$ cat src/rtl/compute_operand_forward_if.sv
// Compute-stage operand-forward bus: the forward-select enums and the
// interface that carries the R-stage operands, hazard-unit controls,
// M/W forward sources and the C-stage results.
// FORWARD_STATS_EN adds the forward statistics counter outputs.
`ifndef WORD_SIZE
`define WORD_SIZE 32
`endif

package HighLevelControl;

    // Encodings 4..7 are illegal and fall back to the register value.
    typedef enum logic [2:0] {
        RS1_NO_FORWARD     = 3'd0,
        RS1_COMPUTE_RESULT = 3'd1,
        RS1_RD1W           = 3'd2,
        RS1_RD1_POST_W     = 3'd3
    } rs1ForwardSrc;

    typedef enum logic [2:0] {
        RS2_NO_FORWARD     = 3'd0,
        RS2_COMPUTE_RESULT = 3'd1,
        RS2_RD1W           = 3'd2,
        RS2_RD1_POST_W     = 3'd3
    } rs2ForwardSrc;

endpackage

interface compute_operand_forward_if #(
    parameter int XLEN  = `WORD_SIZE,
    parameter int CNT_W = 32
);
    logic                           Valid_R;
    logic [XLEN-1:0]                Rs1Data_R;
    logic [XLEN-1:0]                Rs2Data_R;
    logic                           StallRC;
    HighLevelControl::rs1ForwardSrc Rs1ForwardSrc_C;
    HighLevelControl::rs2ForwardSrc Rs2ForwardSrc_C;
    logic [XLEN-1:0]                ComputeResult_M;
    logic [XLEN-1:0]                Rd1W;
    logic [XLEN-1:0]                Rs1Operand_C;
    logic [XLEN-1:0]                Rs2Operand_C;
    logic                           Valid_C;
    logic [XLEN-1:0]                Rd1PostW;
`ifdef FORWARD_STATS_EN
    logic [CNT_W-1:0]               ForwardCntCompute;
    logic [CNT_W-1:0]               ForwardCntW;
    logic [CNT_W-1:0]               ForwardCntPostW;
`endif

    // A zero-width counter is meaningless even when the counters are compiled out.
    if (CNT_W < 1) begin : g_cnt_w_check
        $error("CNT_W must be at least 1");
    end

    // Upstream side: register file, hazard unit and later pipeline stages.
    modport master (
        output Valid_R, Rs1Data_R, Rs2Data_R, StallRC,
               Rs1ForwardSrc_C, Rs2ForwardSrc_C, ComputeResult_M, Rd1W,
        input  Rs1Operand_C, Rs2Operand_C, Valid_C, Rd1PostW
`ifdef FORWARD_STATS_EN
        , input ForwardCntCompute, ForwardCntW, ForwardCntPostW
`endif
    );

    // The operand-forward block itself.
    modport slave (
        input  Valid_R, Rs1Data_R, Rs2Data_R, StallRC,
               Rs1ForwardSrc_C, Rs2ForwardSrc_C, ComputeResult_M, Rd1W,
        output Rs1Operand_C, Rs2Operand_C, Valid_C, Rd1PostW
`ifdef FORWARD_STATS_EN
        , output ForwardCntCompute, ForwardCntW, ForwardCntPostW
`endif
    );

endinterface

$ cat src/rtl/compute_operand_forward.sv
// Compute-stage operand path: R->C operand registers, a one-cycle-delayed
// copy of the writeback result, and the rs1/rs2 forwarding muxes feeding
// the ALU and store-data path.
// FORWARD_STATS_EN adds saturating per-source forward counters.
module compute_operand_forward #(
    parameter int XLEN  = `WORD_SIZE,
    parameter int CNT_W = 32
) (
    input logic                    clk,
    input logic                    reset,
    compute_operand_forward_if.slave bus
);
    import HighLevelControl::*;

    logic [XLEN-1:0] rs1_data_d, rs1_data_q;
    logic [XLEN-1:0] rs2_data_d, rs2_data_q;
    logic            valid_d, valid_q;
    logic [XLEN-1:0] rd1_post_w_d, rd1_post_w_q;

    if (CNT_W < 1) begin : g_cnt_w_check
        $error("CNT_W must be at least 1");
    end

    // Next-state for the R->C registers (hold on stall) and the W delay line (always advances).
    always_comb begin
        // NOTE: every always_comb output gets a default first so no path leaves it unassigned (no latch).
        rs1_data_d   = rs1_data_q;
        rs2_data_d   = rs2_data_q;
        valid_d      = valid_q;
        rd1_post_w_d = bus.Rd1W;
        if (!bus.StallRC) begin
            rs1_data_d = bus.Rs1Data_R;
            rs2_data_d = bus.Rs2Data_R;
            valid_d    = bus.Valid_R;
        end
    end

    // Pipeline registers; reset overrides stall and capture.
    always_ff @(posedge clk) begin
        // NOTE: sequential state uses non-blocking assignments so all flops update from pre-edge values.
        if (reset) begin
            rs1_data_q   <= '0;
            rs2_data_q   <= '0;
            valid_q      <= 1'b0;
            rd1_post_w_q <= '0;
        end else begin
            rs1_data_q   <= rs1_data_d;
            rs2_data_q   <= rs2_data_d;
            valid_q      <= valid_d;
            rd1_post_w_q <= rd1_post_w_d;
        end
    end

    // Operand muxes; illegal selects fall back to the register value.
    always_comb begin
        case (bus.Rs1ForwardSrc_C)
            RS1_COMPUTE_RESULT: bus.Rs1Operand_C = bus.ComputeResult_M;
            RS1_RD1W:           bus.Rs1Operand_C = bus.Rd1W;
            RS1_RD1_POST_W:     bus.Rs1Operand_C = rd1_post_w_q;
            default:            bus.Rs1Operand_C = rs1_data_q;
        endcase
        case (bus.Rs2ForwardSrc_C)
            RS2_COMPUTE_RESULT: bus.Rs2Operand_C = bus.ComputeResult_M;
            RS2_RD1W:           bus.Rs2Operand_C = bus.Rd1W;
            RS2_RD1_POST_W:     bus.Rs2Operand_C = rd1_post_w_q;
            default:            bus.Rs2Operand_C = rs2_data_q;
        endcase
    end

    assign bus.Valid_C  = valid_q;
    assign bus.Rd1PostW = rd1_post_w_q;

`ifdef FORWARD_STATS_EN
    logic [CNT_W-1:0] fwd_cnt_compute_d, fwd_cnt_compute_q;
    logic [CNT_W-1:0] fwd_cnt_w_d,       fwd_cnt_w_q;
    logic [CNT_W-1:0] fwd_cnt_post_w_d,  fwd_cnt_post_w_q;
    logic             count_en;
    logic             use_compute, use_w, use_post_w;

    // Count one per counting cycle per source, saturating at all-ones.
    always_comb begin
        count_en    = valid_q && !bus.StallRC;
        use_compute = (bus.Rs1ForwardSrc_C == RS1_COMPUTE_RESULT) ||
                      (bus.Rs2ForwardSrc_C == RS2_COMPUTE_RESULT);
        use_w       = (bus.Rs1ForwardSrc_C == RS1_RD1W) ||
                      (bus.Rs2ForwardSrc_C == RS2_RD1W);
        use_post_w  = (bus.Rs1ForwardSrc_C == RS1_RD1_POST_W) ||
                      (bus.Rs2ForwardSrc_C == RS2_RD1_POST_W);
        fwd_cnt_compute_d = fwd_cnt_compute_q;
        fwd_cnt_w_d       = fwd_cnt_w_q;
        fwd_cnt_post_w_d  = fwd_cnt_post_w_q;
        if (count_en && use_compute && (fwd_cnt_compute_q != '1))
            fwd_cnt_compute_d = fwd_cnt_compute_q + 1'b1;
        if (count_en && use_w && (fwd_cnt_w_q != '1))
            fwd_cnt_w_d = fwd_cnt_w_q + 1'b1;
        if (count_en && use_post_w && (fwd_cnt_post_w_q != '1))
            fwd_cnt_post_w_d = fwd_cnt_post_w_q + 1'b1;
    end

    // Statistics counter registers.
    always_ff @(posedge clk) begin
        if (reset) begin
            fwd_cnt_compute_q <= '0;
            fwd_cnt_w_q       <= '0;
            fwd_cnt_post_w_q  <= '0;
        end else begin
            fwd_cnt_compute_q <= fwd_cnt_compute_d;
            fwd_cnt_w_q       <= fwd_cnt_w_d;
            fwd_cnt_post_w_q  <= fwd_cnt_post_w_d;
        end
    end

    assign bus.ForwardCntCompute = fwd_cnt_compute_q;
    assign bus.ForwardCntW       = fwd_cnt_w_q;
    assign bus.ForwardCntPostW   = fwd_cnt_post_w_q;
`endif

`ifndef SYNTHESIS
    // Flag select encodings that have no defined source.
    always @(posedge clk) begin
        if (!reset) begin
            assert ($isunknown(bus.Rs1ForwardSrc_C) || bus.Rs1ForwardSrc_C inside
                    {RS1_NO_FORWARD, RS1_COMPUTE_RESULT, RS1_RD1W, RS1_RD1_POST_W})
                else $error("illegal Rs1ForwardSrc_C 0x%0h", bus.Rs1ForwardSrc_C);
            assert ($isunknown(bus.Rs2ForwardSrc_C) || bus.Rs2ForwardSrc_C inside
                    {RS2_NO_FORWARD, RS2_COMPUTE_RESULT, RS2_RD1W, RS2_RD1_POST_W})
                else $error("illegal Rs2ForwardSrc_C 0x%0h", bus.Rs2ForwardSrc_C);
        end
    end
`endif

endmodule

$ cat src/flat_wrapper.sv
// flat-port wrapper written by rule: the top's interface ports become plain ports
module compute_operand_forward_flat import HighLevelControl::*;
#(
    parameter int XLEN  = `WORD_SIZE,
    parameter int CNT_W = 32
)
  (clk, reset, bus_Valid_R, bus_Rs1Data_R, bus_Rs2Data_R, bus_StallRC, bus_Rs1ForwardSrc_C, bus_Rs2ForwardSrc_C, bus_ComputeResult_M, bus_Rd1W, bus_Rs1Operand_C, bus_Rs2Operand_C, bus_Valid_C, bus_Rd1PostW);
  compute_operand_forward_if #(.XLEN(XLEN), .CNT_W(CNT_W)) bus_i ();
  input logic clk;
  input logic reset;
  input wire logic [$bits(bus_i.Valid_R)-1:0] bus_Valid_R;
  input wire logic [$bits(bus_i.Rs1Data_R)-1:0] bus_Rs1Data_R;
  input wire logic [$bits(bus_i.Rs2Data_R)-1:0] bus_Rs2Data_R;
  input wire logic [$bits(bus_i.StallRC)-1:0] bus_StallRC;
  input wire logic [$bits(bus_i.Rs1ForwardSrc_C)-1:0] bus_Rs1ForwardSrc_C;
  input wire logic [$bits(bus_i.Rs2ForwardSrc_C)-1:0] bus_Rs2ForwardSrc_C;
  input wire logic [$bits(bus_i.ComputeResult_M)-1:0] bus_ComputeResult_M;
  input wire logic [$bits(bus_i.Rd1W)-1:0] bus_Rd1W;
  output wire logic [$bits(bus_i.Rs1Operand_C)-1:0] bus_Rs1Operand_C;
  output wire logic [$bits(bus_i.Rs2Operand_C)-1:0] bus_Rs2Operand_C;
  output wire logic [$bits(bus_i.Valid_C)-1:0] bus_Valid_C;
  output wire logic [$bits(bus_i.Rd1PostW)-1:0] bus_Rd1PostW;
  assign bus_i.Valid_R = bus_Valid_R;
  assign bus_i.Rs1Data_R = bus_Rs1Data_R;
  assign bus_i.Rs2Data_R = bus_Rs2Data_R;
  assign bus_i.StallRC = bus_StallRC;
  assign bus_i.Rs1ForwardSrc_C = bus_Rs1ForwardSrc_C;
  assign bus_i.Rs2ForwardSrc_C = bus_Rs2ForwardSrc_C;
  assign bus_i.ComputeResult_M = bus_ComputeResult_M;
  assign bus_i.Rd1W = bus_Rd1W;
  assign bus_Rs1Operand_C = bus_i.Rs1Operand_C;
  assign bus_Rs2Operand_C = bus_i.Rs2Operand_C;
  assign bus_Valid_C = bus_i.Valid_C;
  assign bus_Rd1PostW = bus_i.Rd1PostW;
  compute_operand_forward #(.XLEN(XLEN), .CNT_W(CNT_W)) u_core (.clk(clk), .reset(reset), .bus(bus_i));
endmodule
$ cat config.mk
export PLATFORM = asap7
export DESIGN_NAME = compute_operand_forward_flat
export DESIGN_NICKNAME = d
export VERILOG_FILES = /design/src/rtl/compute_operand_forward_if.sv /design/src/rtl/compute_operand_forward.sv /design/src/flat_wrapper.sv
export SDC_FILE = /design/constraint.sdc
export NUM_CORES = 1
export LEC_CHECK = 0
export ABC_CLOCK_PERIOD_IN_PS = 450
export BUFFER_PORTS_ARGS = -buffer_cell BUFx2_ASAP7_75t_R
export CAP_MARGIN = 20
export CORE_MARGIN = 1
export CORE_UTILIZATION = 45
export CORNER = BC
export CTS_CLUSTER_SIZE = 25
export DETAILED_ROUTE_END_ITERATION = 7
export MAX_ROUTING_LAYER = M5
export PLACE_DENSITY = 0.73
export SETUP_SLACK_MARGIN = 5.0
export SLEW_MARGIN = 30
export SYNTH_ARGS = -nofsm -noshare
export SYNTH_HDL_FRONTEND = slang
export SYNTH_SLANG_ARGS = --single-unit
$ cat constraint.sdc
# times in ps, capacitances in fF
create_clock -name clk -period 450 [get_ports clk]
set_clock_uncertainty 20 [all_clocks]
set_input_delay 90 -clock clk [delete_from_list [all_inputs] [get_ports clk]]
set_output_delay 90 -clock clk [all_outputs]
set_load 1 [all_outputs]
; ---- After elaboration in Yosys (flattened, before gate mapping)
; Index checks and enable logic that the tools add are counted.
[op_classes]
n_eq_ne = 6
mux = 2
[ops]
columns = operator, count
row1 = 32-bit one-hot mux with 3 select lines, 2
row2 = 3-bit by 2-bit == test with 1-bit output (second input constant), 4
row3 = 3-bit by 1-bit == test with 1-bit output (second input constant), 2
[totals]
out_inout_bits = 97
in_bits = 138
elab_cells = 12
register_bits = 97

; ---- Longest topological paths before layout
[depth]
depth_word = 2
ltp_mapped = 4
ltp_nobuf = 4

; ---- Worst setup path before layout
; Ideal clock, no wire load.
[synth_path]
path_type = input-to-output
startpoint = in bus_Rs2ForwardSrc_C[1]
endpoint = out bus_Rs2Operand_C[0]
t_arrival_ps = 167.4
t_required_ps = 340.0
path_buffers = 1
path_stages = 4
path_slack_ps = 172.6
path_cell_list = INVx1 AO21x2 BUFx6f AO222x2
[synth_via]
elab_chain_len = 2
elab_cells_between_ends = 4
classes_between = eq/ne: 3 / mux: 1
[synth_rtl]
columns = item, line_no
row1 = start: declaration, flat_wrapper.sv:16  ; input wire logic [$bits(bus_i.Rs2ForwardSrc_C)-1:0] bus_Rs2ForwardSrc_C;
row2 = 3-bit by 2-bit == test with 1-bit output / 3-bit by 1-bit == test with 1-bit output (equally long branches), compute_operand_forward.sv:62  ; case (bus.Rs2ForwardSrc_C)
row3 = 32-bit one-hot mux with 3 select lines *, compute_operand_forward.sv:62
row4 = end: declaration, flat_wrapper.sv:20  ; output wire logic [$bits(bus_i.Rs2Operand_C)-1:0] bus_Rs2Operand_C;
; Every way passes the cells marked *; elsewhere a longest branch is shown, timed or not.

; ---- Final worst setup path
[layout_path]
startpoint = in bus_Rs1ForwardSrc_C[0]
endpoint = out bus_Rs1Operand_C[8]
[layout_via]
elab_chain_len = 2
elab_cells_between_ends = 4
classes_between = eq/ne: 3 / mux: 1
[layout_rtl]
columns = item, line_no
row1 = start: declaration, flat_wrapper.sv:15  ; input wire logic [$bits(bus_i.Rs1ForwardSrc_C)-1:0] bus_Rs1ForwardSrc_C;
row2 = 3-bit by 2-bit == test with 1-bit output / 3-bit by 1-bit == test with 1-bit output (equally long branches), compute_operand_forward.sv:56  ; case (bus.Rs1ForwardSrc_C)
row3 = 32-bit one-hot mux with 3 select lines *, compute_operand_forward.sv:56
row4 = end: declaration, flat_wrapper.sv:19  ; output wire logic [$bits(bus_i.Rs1Operand_C)-1:0] bus_Rs1Operand_C;
; Marks and branches as above.

==> flow_summary.ini <==
[setup_path]
worstSetupStartpointType = input pin
slowest_delay_ps = 59
worstPathRequired_ps = 340
critPathKind = in2out
cp_max_fo = 33
crit_top_cell = BUFx2
cp_slowest_cell = AO21x2
arrival_ps = 297
critPathTopFamily = compound AO/OA/AOI/OAI gates
critPathBufInv = 3
cp_cell_sequence = BUFx2 -> INVx3 -> AO21x2 -> AO222x2 -> BUFx2
crit_path_end_kind = output pin

[timing]
whs_ps = 33.5
final_max_slew_viol_count = 0
rsz0062_at_grt = false
setup_tns_ps = 0
post-route-period-util_pct = 90.5
hold_viol = 0
period_minus_slack_ps = 407
fmax_mhz = 2460
setup_viol = 0
worstMarginPinSlew_ps = 151
slew_headroom_pct = 52.9

[synthesis]
yosysWarnings = 1
avgSynthCellArea_um2 = 0.124
syn_inst = 617
ys_ff_latch = 97
synth_cell_types = 16
seq_area_frac_synth_pct = 36.9
synth_fp_nets = 755
synth_area_um2 = 76.6

[route]
wl_m2_um = 791
viasPerCell = 7.25
routed-wl-m4_um = 246
drtIter0Drc = 199
m3_length_um = 911
drtPass1Iterations = 4
drt_wl_total_um = 2090
vias = 6635
final_antenna_net_count = 0
drc_errors = 0
wire_per_inst_um = 2.28

[power_and_ir_drop]
p_sw_mw = 0.209
p_int_mw = 0.576
combPwrFrac_pct = 26.4
power.density_mw_per_mm2 = 8280
p_leak_nw = 57.4
clock_power_share_pct = 28.5
seqPwrFrac_pct = 45.1
switching_share_pct = 26.6
ir_drop_mv = 2.40

[final_layout]
antenna_cells = 0
finalNetCount = 953
area_growth_pct = 23.7
drive_above_1_share_pct = 59.5

[min_path]
hp-class = in2reg

[global_routing]
grt_pass1_wl_um = 3170
track_usage_pct = 14.3
grt_pass1_vias = 6316
grt_max_degree = 59
overflow = 0

[clock_tree]
cts_inserted_buffers = 9
postCtsSetupRepairBufs = 0
post_cts_resized = 0
cts_tree = done
cts.clk_slew.worst_paths_ps = 22
clock_latency_ps = 49
postCtsHoldBufs = 0
clock-root-buffer = BUFx4
htree_num_levels = 3
cts_sinks = 97
clk_path_buf_depth = 2

[die]
die_x_um = 15.0
die_h_um = 15.0
coreArea_um2 = 169
ioPinCount = 235
initial_core_util_pct = 45.4
dieArea_um2 = 226
fp-row-count = 48

[placement]
port_buffers = 234
dp_hpwl_um = 1530
place.gp.congestion = 0.628

[outcome]
status = complete, no violations

[run]
cap_violations = 0
==> flip-flops by register name, summed over array words and instances (netlist names) <==
register and cells:
u_core.bus.Rd1PostW 32, u_core.bus.Valid_C 1, u_core.rs1_data_q 32, u_core.rs2_data_q 32
==> layer usage <==
layer / vias up / part of all wire (%) / global-route usage (%)
M1: 2546 / - / -
M2: 3404 / 38 / 25.1
M3: 542 / 44 / 20.0
M4: 143 / 12 / 3.67
M5: 0 / 6.7 / 5.20
M6: 0 / 0 / -
M7: - / 0 / -
==> metrics by stage <==
step / power [mW] / util, % / setup WS (ps) / instances / cell area [um^2]
after floorplan: 0.502 / - / 173 / 617 / 76.6
after global placement: 0.570 / 55.0 / 57.9 / 900 / 92.7
after detailed placement: 0.572 / 55.0 / 53.5 / 900 / 92.7
after CTS: 0.788 / 56.2 / 54.3 / 915 / 94.8
after global routing: 0.808 / 56.2 / 38.5 / 915 / 94.8
final: 0.785 / 56.2 / 42.9 / 915 / 94.8
==> Yosys cell counts <==
cell type / instances / area (um^2)
OA211x2: 65 / 7.58
BUFx3: 11 / 0.962
INVx1: 102 / 4.46
OR2x2: 1 / 0.0875
AND3x1: 4 / 0.350
AO32x1: 1 / 0.117
INVx4: 1 / 0.0875
AO222x2: 63 / 11.0
AO21x1: 64 / 5.60
NAND2x1: 65 / 5.69
BUFx6f: 6 / 0.875
INVx3: 1 / 0.0729
DFFHQNx1: 97 / 28.3
AO21x2: 2 / 0.204
AND2x2: 97 / 8.49
BUFx2: 37 / 2.70
==> power groups by stage <==
| stage | registers [mW] | clock network, mW | logic, mW |
|---|---|---|---|
| 2_1_floorplan | 0.365 | 0 | 0.137 |
| 3_3_place_gp | 0.365 | 0 | 0.205 |
| 3_5_place_dp | 0.366 | 0 | 0.206 |
| 4_1_cts | 0.354 | 0.226 | 0.207 |
| 5_1_grt | 0.355 | 0.237 | 0.216 |
| 6_report | 0.354 | 0.224 | 0.207 |
==> cell type report <==
| class | count | area, um^2 |
|---|---|---|
| clock buffers | 15 | 2.04 |
| inverters | 104 | 4.64 |
| multi-input cells | 362 | 39.1 |
| fillers | 913 | 73.9 |
| well taps | 96 | 2.80 |
| repair buffers | 241 | 17.9 |
| flip-flops and latches | 97 | 28.3 |
==> cells by family (layout without fill, tap and decap cells) <==
kind of cell	count (synthesis)	in the layout	share of synthesized area [%]
and+or+nand+nor	167	167	19.1
AOI/OAI and AO/OA	195	195	32.0
buffers and inverters	158	360	12.0
DFF	97	97	36.9
==> final timing paths <==
check	from	end	slack (ps)	cells after the start
setup reg to reg	u_core.rs1_data_q[4]	u_core.rs1_data_q[4]	348	2
setup / recovery	bus_Rs1ForwardSrc_C[0]	bus_Rs1Operand_C[8]	43	5
hold reg to reg	u_core.rs2_data_q[2]	u_core.rs2_data_q[2]	37	2
hold / removal	bus_Rd1W[23]	u_core.bus.Rd1PostW[23]	34	2
==> cells in the final DEF, fill, tap and decap left out <==
master,netlist,routed
AND3x1,4,4
BUFx4f,0,1
OA211x2,65,65
NAND2x1,65,65
DFFHQNx1,97,97
BUFx3,11,5
BUFx2,37,234
OR2x2,1,1
AO32x1,1,1
INVx1,102,101
AND2x2,97,97
AO21x2,2,2
BUFx4,0,9
AO222x2,63,63
AO21x1,64,64
INVx2,0,1
BUFx12,0,4
INVx4,1,1
INVx3,1,1
BUFx6f,6,3
(Power assumes the default switching activity.)
